This run uses the IHP SG13G2 PDK with a modified .lib file. The gates' delay, capacitance and power values were changed, so the results differ from those of the original IHP SG13G2. The other PDK files (.lef, .gds, wire RC) are unchanged.

### config.mk
export PLATFORM = ihp-sg13g2
export DESIGN_NAME = nrs_seq_gen
export DESIGN_NICKNAME = d
export VERILOG_FILES = /design/src/rtl/nrs_seq_gen.sv
export SDC_FILE = /design/constraint.sdc
export NUM_CORES = 1
export LEC_CHECK = 0
export ABC_AREA = 1
export BUFFER_PORTS_ARGS = -buffer_cell sg13g2_buf_2
export CORE_MARGIN = 20
export CORE_UTILIZATION = 47
export CTS_CLUSTER_DIAMETER = 150
export DETAILED_ROUTE_END_ITERATION = 12
export LIB_FILES = /design/modified/sg13g2_stdcell_typ_1p20V_25C.lib
export PLACE_DENSITY = 0.71
export SYNTH_ARGS = -nofsm -noshare
export SYNTH_HDL_FRONTEND = slang
export SYNTH_SLANG_ARGS = --single-unit
### constraint.sdc
create_clock -name clk -period 2.6 [get_ports clk]
set_clock_uncertainty 0.2 [all_clocks]
set_input_delay 0.26 -clock clk [delete_from_list [all_inputs] [get_ports clk]]
set_output_delay 0.26 -clock clk [all_outputs]
set_load 0.02 [all_outputs]
### src/rtl/nrs_seq_gen.sv
// NB-IoT NRS QPSK sign-bit generator: 36.211 Gold sequence c(n),
// one pair per cycle for one OFDM symbol per request.
module nrs_seq_gen #(
   parameter int N_C      = 1600,
   parameter int M_OFFSET = 218,
   parameter int N_PAIRS  = 2,
   parameter int CNT_W    = 11
) (
   input  logic        clk,
   input  logic        rst,
   input  logic        start,
   input  logic [30:0] c_init,
   input  logic [1:0]  addr_base,
   output logic        busy,
   output logic        nrs_valid,
   output logic        nrs_r,
   output logic        nrs_i,
   output logic [1:0]  wr_addr,
   output logic        done
);

   localparam int SKIP_N = N_C + M_OFFSET;

   typedef enum logic [1:0] {IDLE, SKIP, EMIT, DONE} state_t;

   state_t           state;
   logic [30:0]      x1;
   logic [30:0]      x2;
   logic [CNT_W-1:0] skip_cnt;
   logic [1:0]       pair_cnt;
   logic [1:0]       base;
   logic             busy_q;
   logic             valid_q;
   logic             done_q;

   function automatic logic [30:0] x1_shift(input logic [30:0] x);
      return {x[3] ^ x[0], x[30:1]};
   endfunction

   function automatic logic [30:0] x2_shift(input logic [30:0] x);
      return {x[3] ^ x[2] ^ x[1] ^ x[0], x[30:1]};
   endfunction

   always_ff @(posedge clk) begin
      if (!rst) begin
         state    <= IDLE;
         x1       <= '0;
         x2       <= '0;
         skip_cnt <= '0;
         pair_cnt <= '0;
         base     <= '0;
         busy_q   <= 1'b0;
         valid_q  <= 1'b0;
         done_q   <= 1'b0;
      end else begin
         unique case (state)
            IDLE: begin
               if (start) begin
                  x1       <= 31'h1;
                  x2       <= c_init;
                  base     <= addr_base;
                  skip_cnt <= '0;
                  pair_cnt <= '0;
                  busy_q   <= 1'b1;
                  valid_q  <= (SKIP_N == 0);
                  state    <= (SKIP_N == 0) ? EMIT : SKIP;
               end
            end
            SKIP: begin
               x1       <= x1_shift(x1);
               x2       <= x2_shift(x2);
               skip_cnt <= skip_cnt + 1'b1;
               if (32'(skip_cnt) == SKIP_N - 1) begin
                  valid_q <= 1'b1;
                  state   <= EMIT;
               end
            end
            EMIT: begin
               // two shifts per pair: c(2k), c(2k+1) consumed together
               x1       <= x1_shift(x1_shift(x1));
               x2       <= x2_shift(x2_shift(x2));
               pair_cnt <= pair_cnt + 1'b1;
               if (32'(pair_cnt) == N_PAIRS - 1) begin
                  valid_q <= 1'b0;
                  done_q  <= 1'b1;
                  state   <= DONE;
               end
            end
            DONE: begin
               done_q <= 1'b0;
               busy_q <= 1'b0;
               state  <= IDLE;
            end
            default: begin
               state <= IDLE;
            end
         endcase
      end
   end

   always_comb begin
      busy      = busy_q;
      nrs_valid = valid_q;
      done      = done_q;
      nrs_r     = valid_q & (x1[0] ^ x2[0]);
      nrs_i     = valid_q & (x1[1] ^ x2[1]);
      wr_addr   = valid_q ? base + pair_cnt : 2'd0;
   end

endmodule

### ihp-sg13g2_excerpts/config.mk
# Some lines of ihp-sg13g2/config.mk
# A value set with ?= is a default, which the design's own settings replace.
export DONT_USE_CELLS += \
sg13g2_lgcp_1 \
sg13g2_sighold \
sg13g2_slgcp_1 \
sg13g2_dfrbp_2
export CORE_MARGIN ?= 17.5
export PLACE_DENSITY ?= 0.65
export MIN_ROUTING_LAYER    ?= Metal2
export MAX_ROUTING_LAYER    ?= Metal5
### ihp-sg13g2_excerpts/tech.lef
# Some lines of ihp-sg13g2/lef/sg13g2_tech.lef
LAYER Metal1
  TYPE ROUTING ;
  DIRECTION HORIZONTAL ;
  PITCH 0.42 ;
  WIDTH 0.16 ;
END Metal1
LAYER Metal2
  TYPE ROUTING ;
  DIRECTION VERTICAL ;
  PITCH 0.48 ;
  WIDTH 0.20 ;
END Metal2
LAYER Metal3
  TYPE ROUTING ;
  DIRECTION HORIZONTAL ;
  PITCH 0.42 ;
  WIDTH 0.20 ;
END Metal3
LAYER Metal4
  TYPE ROUTING ;
  DIRECTION VERTICAL ;
  PITCH 0.48 ;
  WIDTH 0.20 ;
END Metal4
LAYER Metal5
  TYPE ROUTING ;
  DIRECTION HORIZONTAL ;
  PITCH 0.42 ;
  WIDTH 0.20 ;
END Metal5
# Some lines of ihp-sg13g2/lef/sg13g2_stdcell.lef
SITE CoreSite
  CLASS CORE ;
  SIZE 0.48 BY 3.78 ;
END CoreSite
### ihp-sg13g2_excerpts/setRC.tcl
# Some lines of ihp-sg13g2/setRC.tcl
# Resistance in kohm and capacitance in pF, per um of wire. Final timing uses extracted values instead.
set_layer_rc -layer Metal2 -resistance 2.53519E-03 -capacitance 1.69121E-04
set_layer_rc -layer Metal3 -resistance 1.54329E-03 -capacitance 1.82832E-04
set_layer_rc -layer Metal4 -resistance 6.31424E-04 -capacitance 1.66454E-04
set_layer_rc -layer Metal5 -resistance 6.84051E-04 -capacitance 8.57431E-05
set_wire_rc -signal -resistance 2.07259E-03 -capacitance 1.73072E-04
set_wire_rc -clock -resistance 2.48603E-03 -capacitance 1.44812E-04
### ihp-sg13g2_excerpts/modified/cells.lib
/* Modified .lib (not the original IHP SG13G2 values) */
/* An excerpt, not the whole library; the values are the modified ones that the flow read. It holds,
   for a selection of cell families, the type with the most instances after synthesis (run 1). Some
   cells of the worst setup path after layout (run 1) are included. Some of that path's arcs have
   their delay table, with only the index points near the path's slews and loads. Where several
   tables fit an arc's edges, the slowest sets its delay; tables that set no delay on this path are
   left out. The other tables are samples, cut to their first index points. Everything else is left
   out. */
/* /design/modified/sg13g2_stdcell_typ_1p20V_25C.lib (modified) */
library (sg13g2_stdcell_typ_1p20V_25C) {
  delay_model : table_lookup;
  capacitive_load_unit (1,pf);
  leakage_power_unit : "1pW";
  time_unit : "1ns";
  voltage_unit : "1V";
  nom_voltage : 1.2;
  power_lut_template (POWER_7x7ds1) {
    variable_1 : input_transition_time;
    variable_2 : total_output_net_capacitance;
  }
  lu_table_template (TIMING_DELAY_7x7ds1) {
    variable_1 : input_net_transition;
    variable_2 : total_output_net_capacitance;
  }
  power_lut_template (passive_POWER_7x1ds1) {
    variable_1 : input_transition_time;
  }
  cell (sg13g2_a21oi_1) {
    area : 9.072;
    cell_leakage_power : 107.608;
    pin (Y) {
      direction : "output";
      function : "!((A1*A2)+B1)";
      max_capacitance : 0.3;
      internal_power () {
        related_pin : "B1";
        rise_power (POWER_7x7ds1) {
          index_1 ("0.0186, 0.0966");
          index_2 ("0.001, 0.0234, 0.039");
          values ( \
            "0.0019843, 0.00238021, 0.00234369", \
            "0.00193171, 0.00216001, 0.00220251" \
          );
        }
      }
    }
    pin (A1) {
      direction : "input";
      capacitance : 0.00244128;
      rise_capacitance : 0.0024186;
      fall_capacitance : 0.00246396;
    }
    pin (A2) {
      direction : "input";
      capacitance : 0.00247009;
      rise_capacitance : 0.00250761;
      fall_capacitance : 0.00243256;
    }
    pin (B1) {
      direction : "input";
      capacitance : 0.00233141;
      rise_capacitance : 0.00238853;
      fall_capacitance : 0.00227431;
    }
  }
  cell (sg13g2_a22oi_1) {
    area : 10.8486;
    pin (Y) {
      direction : "output";
      function : "!((A1*A2)+(B1*B2))";
      max_capacitance : 0.3;
      timing () {
        related_pin : "B2";
        timing_sense : negative_unate;
        timing_type : combinational;
        when : "(A1 * !A2)";
        cell_fall (TIMING_DELAY_7x7ds1) {
          index_1 ("0.0966, 0.174");
          index_2 ("0.001, 0.0234");
          values ( \
            "0.0730174, 0.207911", \
            "0.0904981, 0.251963" \
          );
        }
      }
    }
    pin (A1) {
      direction : "input";
      capacitance : 0.00251392;
      rise_capacitance : 0.00249526;
      fall_capacitance : 0.00253259;
    }
    pin (A2) {
      direction : "input";
      capacitance : 0.00250751;
      rise_capacitance : 0.00254912;
      fall_capacitance : 0.00246591;
    }
    pin (B1) {
      direction : "input";
      capacitance : 0.00246067;
      rise_capacitance : 0.00257179;
      fall_capacitance : 0.00234957;
    }
    pin (B2) {
      direction : "input";
      capacitance : 0.00244247;
      rise_capacitance : 0.00249382;
      fall_capacitance : 0.00239112;
    }
  }
  cell (sg13g2_and3_1) {
    area : 12.7008;
    cell_leakage_power : 291.857;
    pin (X) {
      direction : "output";
      function : "(A*B*C)";
      max_capacitance : 0.3;
      timing () {
        related_pin : "A";
        timing_sense : positive_unate;
        timing_type : combinational;
        cell_rise (TIMING_DELAY_7x7ds1) {
          index_1 ("0.0186, 0.0966");
          index_2 ("0.001, 0.0234, 0.039");
          values ( \
            "0.0782133, 0.143992, 0.18224", \
            "0.105879, 0.172102, 0.2106" \
          );
        }
      }
    }
    pin (A) {
      direction : "input";
      capacitance : 0.00238358;
      rise_capacitance : 0.00237688;
      fall_capacitance : 0.00239026;
    }
    pin (B) {
      direction : "input";
      capacitance : 0.00236355;
      rise_capacitance : 0.00240314;
      fall_capacitance : 0.00232395;
    }
    pin (C) {
      direction : "input";
      capacitance : 0.00237113;
      rise_capacitance : 0.00242201;
      fall_capacitance : 0.00232025;
    }
  }
  cell (sg13g2_buf_1) {
    area : 7.2576;
    cell_leakage_power : 129.071;
    pin (X) {
      direction : "output";
      function : "A";
      max_capacitance : 0.3;
      timing () {
        related_pin : "A";
        timing_sense : positive_unate;
        timing_type : combinational;
        cell_rise (TIMING_DELAY_7x7ds1) {
          index_1 ("0.0186, 0.0966, 0.174, 0.3294");
          index_2 ("0.0234, 0.039");
          values ( \
            "0.14991, 0.206558", \
            "0.193996, 0.250738", \
            "0.222013, 0.278646", \
            "0.263515, 0.320042" \
          );
        }
      }
    }
    pin (A) {
      direction : "input";
      capacitance : 0.00190125;
      rise_capacitance : 0.00192589;
      fall_capacitance : 0.0018766;
    }
  }
  cell (sg13g2_dfrbpq_1) {
    area : 48.9888;
    cell_leakage_power : 837.246;
    pin (Q) {
      direction : "output";
      function : "IQ";
      max_capacitance : 0.3;
      timing () {
        related_pin : "CLK";
        timing_sense : non_unate;
        timing_type : rising_edge;
        cell_rise (TIMING_DELAY_7x7ds1) {
          index_1 ("0.0186, 0.0966");
          index_2 ("0.001, 0.0234, 0.039, 0.0648");
          values ( \
            "0.24072, 0.341196, 0.407903, 0.518583", \
            "0.29858, 0.399941, 0.466826, 0.576955" \
          );
        }
      }
    }
    pin (CLK) {
      direction : "input";
      capacitance : 0.00204956;
      rise_capacitance : 0.00219732;
      fall_capacitance : 0.00187718;
      internal_power () {
        rise_power (passive_POWER_7x1ds1) {
          index_1 ("0.0186, 0.0966");
          values ( \
            "0.00961072, 0.00927463" \
          );
        }
      }
    }
    pin (D) {
      direction : "input";
      capacitance : 0.00105052;
      rise_capacitance : 0.00104305;
      fall_capacitance : 0.00105799;
    }
    pin (RESET_B) {
      direction : "input";
      capacitance : 0.00376413;
      rise_capacitance : 0.00377148;
      fall_capacitance : 0.003758;
    }
    ff (IQ,IQN) {
      clear : "RESET_B'";
      clocked_on : "CLK";
      next_state : "D";
    }
  }
  cell (sg13g2_inv_1) {
    area : 5.4432;
    cell_leakage_power : 71.1936;
    pin (Y) {
      direction : "output";
      function : "!(A)";
      max_capacitance : 0.3;
    }
    pin (A) {
      direction : "input";
      capacitance : 0.00203589;
      rise_capacitance : 0.00207263;
      fall_capacitance : 0.00199915;
    }
  }
  cell (sg13g2_inv_4) {
    area : 10.8864;
    pin (Y) {
      direction : "output";
      function : "!(A)";
      max_capacitance : 1.2;
      timing () {
        related_pin : "A";
        timing_sense : negative_unate;
        timing_type : combinational;
        cell_rise (TIMING_DELAY_7x7ds1) {
          index_1 ("0.0966, 0.174");
          index_2 ("0.001, 0.0936");
          values ( \
            "0.0509482, 0.207991", \
            "0.0622723, 0.262958" \
          );
        }
      }
    }
    pin (A) {
      direction : "input";
      capacitance : 0.00796698;
      rise_capacitance : 0.00810983;
      fall_capacitance : 0.00782406;
    }
  }
  cell (sg13g2_nand2_1) {
    area : 7.2576;
    cell_leakage_power : 139.742;
    pin (Y) {
      direction : "output";
      function : "!(A*B)";
      max_capacitance : 0.3;
      internal_power () {
        related_pin : "B";
        rise_power (POWER_7x7ds1) {
          index_1 ("0.0186, 0.0966");
          index_2 ("0.001, 0.0234, 0.039");
          values ( \
            "0.00186061, 0.00200133, 0.00197779", \
            "0.0017151, 0.00187149, 0.00187645" \
          );
        }
      }
    }
    pin (A) {
      direction : "input";
      capacitance : 0.00291479;
      rise_capacitance : 0.00295692;
      fall_capacitance : 0.00287266;
    }
    pin (B) {
      direction : "input";
      capacitance : 0.0030079;
      rise_capacitance : 0.00312699;
      fall_capacitance : 0.0028888;
    }
  }
  cell (sg13g2_nand2_2) {
    area : 10.8864;
    pin (Y) {
      direction : "output";
      function : "!(A*B)";
      max_capacitance : 0.6;
      timing () {
        related_pin : "B";
        timing_sense : negative_unate;
        timing_type : combinational;
        cell_fall (TIMING_DELAY_7x7ds1) {
          index_1 ("0.0966, 0.174, 0.3294, 0.6408");
          index_2 ("0.001, 0.0468");
          values ( \
            "0.0510464, 0.151436", \
            "0.0629464, 0.179516", \
            "0.0778196, 0.225616", \
            "0.0971426, 0.297687" \
          );
        }
      }
    }
    pin (A) {
      direction : "input";
      capacitance : 0.00564754;
      rise_capacitance : 0.00574106;
      fall_capacitance : 0.00555402;
    }
    pin (B) {
      direction : "input";
      capacitance : 0.00577026;
      rise_capacitance : 0.00601183;
      fall_capacitance : 0.00552869;
    }
  }
  cell (sg13g2_nand3_1) {
    area : 9.072;
    pin (Y) {
      direction : "output";
      function : "!(A*B*C)";
      max_capacitance : 0.3;
      timing () {
        related_pin : "A";
        timing_sense : negative_unate;
        timing_type : combinational;
        cell_rise (TIMING_DELAY_7x7ds1) {
          index_1 ("0.0966, 0.174, 0.3294");
          index_2 ("0.001, 0.0234, 0.039");
          values ( \
            "0.0438718, 0.117808, 0.157527", \
            "0.0543278, 0.148205, 0.192503", \
            "0.0680569, 0.195571, 0.251165" \
          );
        }
      }
    }
    pin (A) {
      direction : "input";
      capacitance : 0.00290857;
      rise_capacitance : 0.0029449;
      fall_capacitance : 0.00287224;
    }
    pin (B) {
      direction : "input";
      capacitance : 0.00303958;
      rise_capacitance : 0.00314606;
      fall_capacitance : 0.00293311;
    }
    pin (C) {
      direction : "input";
      capacitance : 0.00300896;
      rise_capacitance : 0.00313125;
      fall_capacitance : 0.00288667;
    }
  }
  cell (sg13g2_nor2_1) {
    area : 7.2576;
    cell_leakage_power : 79.6066;
    pin (Y) {
      direction : "output";
      function : "!(A+B)";
      max_capacitance : 0.3;
    }
    pin (A) {
      direction : "input";
      capacitance : 0.00273661;
      rise_capacitance : 0.00271096;
      fall_capacitance : 0.00276226;
    }
    pin (B) {
      direction : "input";
      capacitance : 0.00262715;
      rise_capacitance : 0.00269349;
      fall_capacitance : 0.00256081;
    }
  }
  cell (sg13g2_nor2b_1) {
    area : 9.072;
    pin (Y) {
      direction : "output";
      function : "!(A+!B_N)";
      max_capacitance : 0.3;
      timing () {
        related_pin : "B_N";
        timing_sense : positive_unate;
        timing_type : combinational;
        cell_rise (TIMING_DELAY_7x7ds1) {
          index_1 ("0.0186, 0.0966");
          index_2 ("0.001, 0.0234, 0.039");
          values ( \
            "0.0862687, 0.243839, 0.351593", \
            "0.126515, 0.284382, 0.392467" \
          );
        }
      }
    }
    pin (A) {
      direction : "input";
      capacitance : 0.00263113;
      rise_capacitance : 0.00269764;
      fall_capacitance : 0.00256462;
    }
    pin (B_N) {
      direction : "input";
      capacitance : 0.00203934;
      rise_capacitance : 0.00206652;
      fall_capacitance : 0.00201217;
    }
  }
  cell (sg13g2_o21ai_1) {
    area : 9.072;
    cell_leakage_power : 252.014;
    pin (Y) {
      direction : "output";
      function : "!((A1+A2)*B1)";
      max_capacitance : 0.3;
      timing () {
        related_pin : "A1";
        timing_sense : negative_unate;
        timing_type : combinational;
        cell_rise (TIMING_DELAY_7x7ds1) {
          index_1 ("0.0186, 0.0966");
          index_2 ("0.001, 0.0234");
          values ( \
            "0.0835519, 0.279534", \
            "0.119185, 0.32004" \
          );
        }
      }
    }
    pin (A1) {
      direction : "input";
      capacitance : 0.0030344;
      rise_capacitance : 0.00311776;
      fall_capacitance : 0.00295103;
    }
    pin (A2) {
      direction : "input";
      capacitance : 0.00300654;
      rise_capacitance : 0.00317479;
      fall_capacitance : 0.00283829;
    }
    pin (B1) {
      direction : "input";
      capacitance : 0.00288867;
      rise_capacitance : 0.00296966;
      fall_capacitance : 0.00280768;
    }
  }
  cell (sg13g2_tiehi) {
    area : 7.2576;
    cell_leakage_power : 81.8732;
    pin (L_HI) {
      direction : "output";
      function : "1";
    }
  }
  cell (sg13g2_xor2_1) {
    area : 14.5152;
    cell_leakage_power : 310.493;
    pin (X) {
      direction : "output";
      function : "(A^B)";
      max_capacitance : 0.3;
      timing () {
        related_pin : "A";
        timing_sense : non_unate;
        timing_type : combinational;
        cell_rise (TIMING_DELAY_7x7ds1) {
          index_1 ("0.0186, 0.0966, 0.174");
          index_2 ("0.001, 0.0234");
          values ( \
            "0.0575517, 0.186854", \
            "0.0855928, 0.219292", \
            "0.102753, 0.246597" \
          );
        }
      }
    }
    pin (A) {
      direction : "input";
      capacitance : 0.00482603;
      rise_capacitance : 0.00488347;
      fall_capacitance : 0.00476858;
    }
    pin (B) {
      direction : "input";
      capacitance : 0.00431391;
      rise_capacitance : 0.00438209;
      fall_capacitance : 0.00424574;
    }
  }
}
(results with the modified .lib)
The excerpt's cells in the synthesized netlist (run 1)
instances and area
  cell type         count  total area (um2)
  nand2_1           114    827.4
  dfrbpq_1          82     4017.1
  a21oi_1           54     489.9
  a22oi_1           45     488.2
  o21ai_1           40     362.9
  nor2_1            27     196.0
  nand3_1           25     226.8
  buf_1             21     152.4
  nor2b_1           20     181.4
  inv_1             16     87.1
  and3_1            12     152.4
  xor2_1            5      72.6
  inv_4             5      54.4
  nand2_2           1      10.9
  tiehi             1      7.3
  other types (10)  51     546.1
  total             519    7872.8

Worst setup path after layout (run 1), arc by arc
With extracted wires. A load is pins plus wire; the timer also models wire resistance, so a delay can differ from the table's value at that load.

start of the path
  kind = register -> register
  launch clock arrival = 0.4204 ns

arcs
  cell type  pins    edges       input wire delay (ns)  input slew (ns)  fanout  load capacitance (pF)  arc delay (ns)  arrival at the output (ns)
  dfrbpq_1   CLK->Q  rise->rise  0.0000                 0.0451           6       0.0377                 0.4218          0.8422
  nand2_2    B->Y    rise->fall  0.0006                 0.2429           5       0.0261                 0.1409          0.9838
  inv_4      A->Y    fall->rise  0.0002                 0.1014           4       0.0181                 0.0811          1.0650
  buf_1      A->X    rise->rise  0.0002                 0.0634           7       0.0317                 0.2050          1.2702
  buf_1      A->X    rise->rise  0.0004                 0.1752           6       0.0252                 0.2288          1.4993
  buf_1      A->X    rise->rise  0.0005                 0.1427           7       0.0263                 0.2210          1.7208
  a22oi_1    B2->Y   rise->fall  0.0002                 0.1478           1       0.0062                 0.1200          1.8410
  nand3_1    A->Y    fall->rise  0.0001                 0.1012           1       0.0039                 0.0544          1.8954
  nor2b_1    B_N->Y  rise->rise  0.0000                 0.0465           1       0.0036                 0.1187          2.0141

end of the path
  arrival = 2.0142 ns
  data required time = 2.6220 ns
  setup slack = 0.6078 ns

(results with the modified .lib)
==> impl_metrics.prom, run 1 <==
# TYPE chip_impl_metric gauge
chip_impl_metric{name="grt_start_max_net_pins",unit=""} 17
chip_impl_metric{name="p_comb_frac",unit=""} 0.165
chip_impl_metric{name="route.layer.metal2.wl",unit="µm"} 7730
chip_impl_metric{name="numPlacedInstances",unit=""} 653
chip_impl_metric{name="worst_ep_required_time",unit="ns"} 2.62
chip_impl_metric{name="max_stage_delay",unit="ns"} 0.42
chip_impl_metric{name="slew_limit_fails",unit=""} 0
chip_impl_metric{name="cts_setup_buffers",unit=""} 0
chip_impl_metric{name="swShare",unit=""} 0.223
chip_impl_metric{name="rows",unit=""} 33
chip_impl_metric{name="dpl_worst_slack",unit="ns"} 0.681
chip_impl_metric{name="clkLatencyLatePin",unit="ns"} 0.42
chip_impl_metric{name="placedInstanceArea",unit="mm²"} 0.00888
chip_impl_metric{name="grt_pass1_wl",unit="µm"} 23800
chip_impl_metric{name="cellInternalPower",unit="W"} 0.00226
chip_impl_metric{name="seq_area",unit="mm²"} 0.00402
chip_impl_metric{name="port-buffer-count",unit=""} 42
chip_impl_info{name="rr_startpoint",value="state[1]"} 1
chip_impl_metric{name="cts-buffers-inserted",unit=""} 17
chip_impl_info{name="ctsRootBufferMaster",value="buf_4"} 1
chip_impl_metric{name="area_growth_syn_to_layout",unit="%"} 26.6
chip_impl_info{name="rsz0062_at_grt",value="false"} 1
chip_impl_metric{name="cts_max_level",unit=""} 4
chip_impl_metric{name="fp.dieArea",unit="mm²"} 0.0287
chip_impl_metric{name="drtAntennaViolNets",unit=""} 0
chip_impl_metric{name="ys_ff_latch",unit=""} 82
chip_impl_metric{name="leakagePower",unit="nW"} 616
chip_impl_metric{name="yosysTopAreaCellShare",unit=""} 0.510
chip_impl_metric{name="post_cts.resized_instances",unit=""} 0
chip_impl_metric{name="timing.fmax",unit="MHz"} 502
chip_impl_metric{name="synth.cell_area",unit="mm²"} 0.00787
chip_impl_info{name="timing.setup.critical_path_class",value="reg -> reg"} 1
chip_impl_metric{name="synth_cells",unit=""} 519
chip_impl_metric{name="die_w",unit="µm"} 169
chip_impl_metric{name="final_weighted_congestion_of_routability_driven_global_placement",unit=""} 0.494
chip_impl_metric{name="clkPwrFrac",unit=""} 0.255
chip_impl_metric{name="dr.pass1.iters",unit=""} 4
chip_impl_metric{name="drv_cap",unit=""} 0
chip_impl_metric{name="wl_metal4",unit="µm"} 243
chip_impl_metric{name="yosys_warns",unit=""} 1
chip_impl_metric{name="setup_viol_count_final",unit=""} 0
chip_impl_info{name="failed_checks",value="fanout limit"} 1
chip_impl_metric{name="netSwitchingPower",unit="W"} 0.000649
chip_impl_metric{name="grt_antenna_before_repair",unit=""} 0
chip_impl_info{name="hold_class",value="reg -> reg"} 1
chip_impl_metric{name="area_of_the_placeable_core",unit="mm²"} 0.0161
chip_impl_info{name="r2r_end",value="x2[17]"} 1
chip_impl_metric{name="n_fill_cell",unit=""} 851
chip_impl_metric{name="drt-initial-drc-count",unit=""} 175
chip_impl_info{name="crit_family",value="buffers and inverters"} 1
chip_impl_metric{name="worst_slew_pin_slew",unit="ns"} 0.330
chip_impl_metric{name="layout.nets",unit=""} 743
chip_impl_info{name="status",value="finished with violations"} 1
chip_impl_info{name="commonest_cells_after_routing_fill_and_taps_aside",value="nand2_1 (114), dfrbpq_1 (82), tiehi (82), buf_2 (56), a21oi_1 (54)"} 1
chip_impl_metric{name="multi_input_comb_area",unit="mm²"} 0.00338
chip_impl_info{name="endpoint_of_the_most_critical_setup_path",value="x2[17]"} 1
chip_impl_metric{name="hpwl",unit="µm"} 10500
chip_impl_metric{name="syn_area_cell",unit="µm²"} 15.2
chip_impl_metric{name="power_per_cell_area",unit="mW/mm²"} 292
chip_impl_metric{name="yosysUniqueCellTypes",unit=""} 25
chip_impl_metric{name="ioPinCount",unit=""} 43
chip_impl_info{name="crit_path_start",value="state[1]"} 1
chip_impl_metric{name="final-instance-count-excl-fill",unit=""} 719
chip_impl_metric{name="pins_over_their_fanout_limit",unit=""} 1
chip_impl_info{name="cts_tree",value="built"} 1
chip_impl_metric{name="globalRoute.totalOverflow",unit=""} 0
chip_impl_metric{name="drt-vias-per-instance",unit=""} 5.44
chip_impl_metric{name="hold_viol_final",unit=""} 0
chip_impl_metric{name="whs",unit="ns"} 0.227
chip_impl_info{name="ys_top_cells_by_area",value="dfrbpq_1 (51%), nand2_1 (11%), a21oi_1 (6.2%), a22oi_1 (6.2%), o21ai_1 (4.6%)"} 1
chip_impl_metric{name="globalRouteTotalUtil",unit=""} 0.0697
chip_impl_metric{name="crit_fanout",unit=""} 7
chip_impl_info{name="critPathSlowestCell",value="dfrbpq_1"} 1
chip_impl_metric{name="drt-wirelength-per-cell",unit="µm"} 19.3
chip_impl_metric{name="final.setup.worst_slack",unit="ns"} 0.608
chip_impl_metric{name="peakVddDrop",unit="µV"} 4200
chip_impl_metric{name="arrival",unit="ns"} 2.01
chip_impl_info{name="crit_chain",value="nand2_2, inv_4, buf_1, buf_1, buf_1, a22oi_1, nand3_1, nor2b_1"} 1
chip_impl_metric{name="critical_path_cell_count",unit=""} 8
chip_impl_metric{name="drc_errors",unit=""} 0
chip_impl_metric{name="initial_core_util",unit=""} 0.489
chip_impl_metric{name="setup_total_negative_slack",unit="ns"} 0
chip_impl_metric{name="vias",unit=""} 3911
chip_impl_metric{name="cts_sinks",unit=""} 82
chip_impl_metric{name="wl",unit="µm"} 13900
chip_impl_metric{name="synth-seq-area-share",unit=""} 0.510
chip_impl_metric{name="seq_power_share",unit=""} 0.579
chip_impl_metric{name="cts-hold-fix-buffers",unit=""} 35
chip_impl_metric{name="max-slew-margin-rel",unit=""} 0.868
chip_impl_metric{name="layout.cell_area.non_filler",unit="mm²"} 0.00997
chip_impl_metric{name="tapcell.inserted",unit=""} 0
chip_impl_info{name="end_kind",value="register"} 1
chip_impl_metric{name="cts.reportedPaths.clkPinSlew",unit="ns"} 0.05
chip_impl_metric{name="clock_path_buffers",unit=""} 2
chip_impl_metric{name="insertedDiodeCount",unit=""} 0
chip_impl_metric{name="post-route-min-period",unit="ns"} 1.99
chip_impl_metric{name="worst_reg2reg_path_length_in_cells",unit=""} 8
chip_impl_info{name="synth_area_leader_cell",value="dfrbpq_1"} 1
chip_impl_metric{name="die_height",unit="µm"} 169
chip_impl_metric{name="final_layout_size_suffix_gt1_frac",unit=""} 0.121
chip_impl_metric{name="via_count_of_the_first_global_routing_pass",unit=""} 4112
chip_impl_info{name="critPathMostFrequentCell",value="buf_1"} 1
chip_impl_info{name="setup.worst_path.start_class",value="register"} 1
chip_impl_metric{name="rrSetupSlack",unit="ns"} 0.61
chip_impl_metric{name="critPathBufInv",unit=""} 4
chip_impl_metric{name="post-route-period-util",unit=""} 0.766
chip_impl_metric{name="metal3_length",unit="µm"} 5930
chip_impl_info{name="layout.cells.most_common",value="nand2_1"} 1
## synthesized netlist by cell type, drive strengths merged
library cell  instances
nand2               115
and3                 12
nand3b                1
a21oi                54
and2                  7
xnor2                 4
o21ai                40
nand4                 4
inv                  21
nor2b                20
nand2b                2
tiehi                 1
nand3                25
dfrbpq               82
buf                  39
nor3                 11
a22oi                45
xor2                  5
nor2                 31
## power groups by stage
stage	Sequential [W]	Combinational (W)	Clock (W)
4_1_cts	0.00169	0.000479	0.000771
2_1_floorplan	0.00168	0.000342	0
5_1_grt	0.00170	0.000554	0.000817
3_3_place_gp	0.00170	0.000438	0
3_5_place_dp	0.00171	0.000450	0
6_report	0.00169	0.000482	0.000744
## worst min path at each step
stage	cells past startpoint	slack, ns	startpoint	endpoint
finish	2	0.23	busy	busy
global route	2	0.27	busy	busy
detailed placement	2	0.21	busy	busy
floorplan	2	0.19	base[1]	base[1]
global placement	2	0.21	busy	busy
CTS	2	0.23	busy	busy
## through the flow
step | power (W) | utilization
final | 0.00291 | 0.619
after global routing | 0.00307 | 0.619
after CTS | 0.00294 | 0.619
after detailed placement | 0.00216 | 0.551
after global placement | 0.00214 | 0.551
after floorplan | 0.00202 | -
## tightest hold or removal path, cell delays in order (launching register included)
cell,delay [ns]
dfrbpq_1,0.29
nand3_1,0.05
nand2_1,0.04
## routing by layer
| layer | global-route usage | share of wire | up-vias |
|---|---|---|---|
| Metal5 | 0 | 0 | - |
| Metal2 | 0.180 | 0.56 | 1724 |
| Metal1 | - | - | 2135 |
| Metal4 | 0.000161 | 0.017 | 0 |
| Metal3 | 0.108 | 0.43 | 52 |
## sequential cells by signal (all words and copies together), names as in the netlist
signal	count
x1	31
x2	31
skip_cnt	11
base	2
pair_cnt	2
state	2
busy	1
done	1
nrs_valid	1
## area by class of cell
type                       instances  share of cell area
tie                               82              0.0597
sequential                        82               0.403
timing repair buffer             127               0.132
clock buffer                      31              0.0521
multi-input combinational        376               0.339
inverter                          21              0.0142
## cells by family (layout without fill, tap and decap cells)
group | after synthesis | after routing | share of synthesized area
DFF | 82 | 82 | 0.510
and+or+nand+nor | 228 | 228 | 0.242
AOI/OAI and AO/OA | 139 | 139 | 0.170
other | 1 | 82 | 0.000922
xor gates and xnor gates | 9 | 9 | 0.0166
buffers and inverters | 60 | 179 | 0.0599
Power figures use the tool's default switching activity.
==> run 2, diff against run 1 <==
- ABC_AREA: 1 -> 0
- PLACE_DENSITY: 0.71 -> 0.73
- clock period: 2.6 -> 1.8 ns (I/O delays scaled with it)
(results with the modified .lib)
==> impl_metrics.prom, run 2 <==
# TYPE chip_impl_metric gauge
chip_impl_info{name="status",value="finished with violations"} 1
chip_impl_info{name="failed_checks",value="fanout limit"} 1
chip_impl_metric{name="worst_slew_pin_slew",unit="ns"} 0.430
chip_impl_metric{name="yosysTopAreaCellShare",unit=""} 0.457
chip_impl_info{name="top_cell_types_by_occurrence_after_synthesis",value="dfrbpq_1 (82), nor2_1 (73), a21oi_1 (70), o21ai_1 (45), nand2_1 (44)"} 1
chip_impl_info{name="grt_busiest_layer",value="Metal2"} 1
chip_impl_metric{name="placedInstanceArea",unit="mm²"} 0.00974
chip_impl_metric{name="synth.cell_area",unit="mm²"} 0.00880
chip_impl_metric{name="critPathBufInv",unit=""} 3
chip_impl_info{name="layout.cells.most_common",value="tiehi"} 1
chip_impl_metric{name="tapcell.inserted",unit=""} 0
chip_impl_metric{name="clkLatencyLatePin",unit="ns"} 0.42
chip_impl_metric{name="synth_cells",unit=""} 575
chip_impl_metric{name="grt_start_max_net_pins",unit=""} 17
chip_impl_metric{name="hpwl",unit="µm"} 12300
chip_impl_metric{name="setup_total_negative_slack",unit="ns"} 0
chip_impl_metric{name="groute.layer.metal3.usage",unit=""} 0.110
chip_impl_metric{name="peakVddDrop",unit="µV"} 5560
chip_impl_metric{name="drc_errors",unit=""} 0
chip_impl_metric{name="final_weighted_congestion_of_routability_driven_global_placement",unit=""} 0.488
chip_impl_metric{name="slew_limit_fails",unit=""} 0
chip_impl_metric{name="drt-vias-per-instance",unit=""} 5.78
chip_impl_metric{name="rows",unit=""} 35
chip_impl_metric{name="grt_pass1_wl",unit="µm"} 27500
chip_impl_metric{name="wl",unit="µm"} 16700
chip_impl_metric{name="rrSetupSlack",unit="ns"} 0.14
chip_impl_metric{name="drt-initial-drc-count",unit=""} 255
chip_impl_info{name="yosysMostFrequentCell",value="dfrbpq_1"} 1
chip_impl_metric{name="setup_viol_count_final",unit=""} 0
chip_impl_info{name="cts_tree",value="built"} 1
chip_impl_metric{name="final_layout_size_suffix_gt1_frac",unit=""} 0.131
chip_impl_metric{name="n_fill_cell",unit=""} 973
chip_impl_metric{name="max-slew-margin-rel",unit=""} 0.828
chip_impl_info{name="end_kind",value="register"} 1
chip_impl_metric{name="cts_max_level",unit=""} 4
chip_impl_metric{name="area_of_the_placeable_core",unit="mm²"} 0.0180
chip_impl_metric{name="via_count_of_the_first_global_routing_pass",unit=""} 4571
chip_impl_metric{name="pins_over_their_fanout_limit",unit=""} 1
chip_impl_info{name="commonest_cells_after_routing_fill_and_taps_aside",value="tiehi (82), dfrbpq_1 (80), buf_2 (77), nor2_1 (73), a21oi_1 (70)"} 1
chip_impl_metric{name="yosys_warns",unit=""} 1
chip_impl_metric{name="synth-seq-area-share",unit=""} 0.457
chip_impl_metric{name="max_stage_delay",unit="ns"} 0.35
chip_impl_info{name="crit_family",value="buffers and inverters"} 1
chip_impl_info{name="ys_top_cells_by_area",value="dfrbpq_1 (46%), a21oi_1 (7.2%), nor2_1 (6.0%), a221oi_1 (5.3%), o21ai_1 (4.6%)"} 1
chip_impl_metric{name="whs",unit="ns"} 0.0283
chip_impl_metric{name="port-buffer-count",unit=""} 42
chip_impl_metric{name="grt_util_metal4",unit=""} 0.00234
chip_impl_metric{name="cts.reportedPaths.clkPinSlew",unit="ns"} 0.05
chip_impl_info{name="rsz0062_at_grt",value="false"} 1
chip_impl_metric{name="ioPinCount",unit=""} 43
chip_impl_metric{name="drtAntennaViolNets",unit=""} 0
chip_impl_metric{name="vias",unit=""} 4546
chip_impl_metric{name="post-route-min-period",unit="ns"} 1.66
chip_impl_metric{name="drt-wirelength-per-cell",unit="µm"} 21.2
chip_impl_metric{name="cts_sinks",unit=""} 82
chip_impl_metric{name="initial_core_util",unit=""} 0.488
chip_impl_info{name="synth-main-ff-cell",value="dfrbpq_1"} 1
chip_impl_metric{name="post-route-period-util",unit=""} 0.920
chip_impl_info{name="hold_class",value="in -> reg"} 1
chip_impl_metric{name="cts-buffers-inserted",unit=""} 17
chip_impl_metric{name="area_growth_syn_to_layout",unit="%"} 23.4
chip_impl_metric{name="insertedDiodeCount",unit=""} 0
chip_impl_info{name="ctsRootBufferMaster",value="buf_4"} 1
chip_impl_metric{name="drv_cap",unit=""} 0
chip_impl_metric{name="die_height",unit="µm"} 177
chip_impl_info{name="crit_chain",value="buf_2, buf_2, buf_1, nand3b_1, a21oi_1, a221oi_1, nor2_1"} 1
chip_impl_metric{name="ys_ff_latch",unit=""} 82
chip_impl_metric{name="dr.pass1.iters",unit=""} 4
chip_impl_metric{name="arrival",unit="ns"} 1.69
chip_impl_metric{name="globalRouteTotalUtil",unit=""} 0.0748
chip_impl_info{name="timing.setup.critical_path_class",value="reg -> reg"} 1
chip_impl_metric{name="syn_area_cell",unit="µm²"} 15.3
chip_impl_metric{name="globalRoute.totalOverflow",unit=""} 0
chip_impl_metric{name="seq_area",unit="mm²"} 0.00402
chip_impl_info{name="critPathMostFrequentCell",value="buf_2"} 1
chip_impl_metric{name="crit_fanout",unit=""} 8
chip_impl_metric{name="leakagePower",unit="nW"} 703
chip_impl_metric{name="hold_viol_final",unit=""} 0
chip_impl_info{name="largestRegisters",value="x1: 31 flops, x2: 31 flops, skip_cnt: 11 flops"} 1
chip_impl_metric{name="total_power",unit="W"} 0.00378
chip_impl_info{name="critPathSlowestCell",value="dfrbpq_2"} 1
chip_impl_metric{name="power_per_cell_area",unit="mW/mm²"} 348
chip_impl_metric{name="grt_use_metal2",unit=""} 0.198
chip_impl_info{name="synth_area_leader_cell",value="dfrbpq_1"} 1
chip_impl_metric{name="worst_ep_required_time",unit="ns"} 1.84
chip_impl_info{name="setup.worst_path.start_class",value="register"} 1
chip_impl_metric{name="multi_input_comb_area",unit="mm²"} 0.00404
chip_impl_metric{name="grt_antenna_before_repair",unit=""} 0
chip_impl_metric{name="clock_path_buffers",unit=""} 2
chip_impl_metric{name="layout.nets",unit=""} 811
chip_impl_metric{name="fp.dieArea",unit="mm²"} 0.0313
chip_impl_metric{name="die_w",unit="µm"} 177
chip_impl_metric{name="timing.fmax",unit="MHz"} 604
chip_impl_metric{name="layout.cell_area.non_filler",unit="mm²"} 0.0109
chip_impl_metric{name="yosysUniqueCellTypes",unit=""} 31
run 2: cell types whose count changed in the layout (fill, tap and decap cells not counted), moves of 28 or more:
cell      change
a221oi_1     +32
a22oi_1      -44
nand2_1      -70
nand2b_1     +29
nand3b_1     +29
nor2_1       +46
nor3_1       +28
run 2: cell type report:
type | count | share of cell area
multi-input cells | 417 | 0.372
clock buffers | 31 | 0.0478
inverters | 15 | 0.00752
repair buffers | 160 | 0.148
flip-flops and latches | 82 | 0.370
tie cells | 82 | 0.0548
run 2: report_power, final:
part           switching (W)  total (W)  internal, W
sequential         0.0000583    0.00232      0.00226
clock               0.000427    0.00109     0.000665
combinational       0.000207   0.000369     0.000162
total               0.000693    0.00378      0.00308
run 2: final timing paths:
kind / from / endpoint / cells past startpoint
setup / recovery: state[1] / x2[17] / 7
hold / removal: rst / skip_cnt[9] / 3
setup reg to reg: state[1] / x2[17] / 7
hold reg to reg: x1[30] / x1[30] / 2
run 2: logic make-up (layout without fill, tap and decap cells):
logic type             after synthesis  in the layout  share of synthesized area
AO/OA/AOI/OAI                      150            150                      0.176
XOR/XNOR                            16             16                     0.0264
buffers and inverters               75            206                     0.0835
flip-flops                          82             82                      0.457
multiplexers                         3              3                    0.00619
other                                1             82                   0.000825
AND/OR/NAND/NOR                    248            248                      0.251
run 2: per-layer routing:
metal | up-vias | routed length (µm)
Metal2 | 2037 | 9000
Metal3 | 124 | 7000
Metal4 | 0 | 661
Metal1 | 2385 | -
Metal5 | - | 0
run 2: timing repair:
action,4_1_cts,5_1_grt
hold buffers,36,0
endpoints found under the hold margin,34,0
gates resized for setup,0,6
setup endpoints to repair,0,32
setup buffers,0,0
run 2: worst reg2reg max path: cells and delay by family (launching register included):
| family | cells | stage delay (ns) |
|---|---|---|
| compound gates | 2 | 0.23 |
| buf+inv | 3 | 0.53 |
| flops | 1 | 0.35 |
| simple gates | 2 | 0.17 |
run 2: stage by stage:
stage	util	setup WS [ns]	cells
final	0.602	0.144	787
after global routing	0.602	0.0378	787
after CTS	0.601	0.0412	787
after detailed placement	0.540	0.0723	720
after global placement	0.540	0.109	720
after floorplan	-	0.344	656
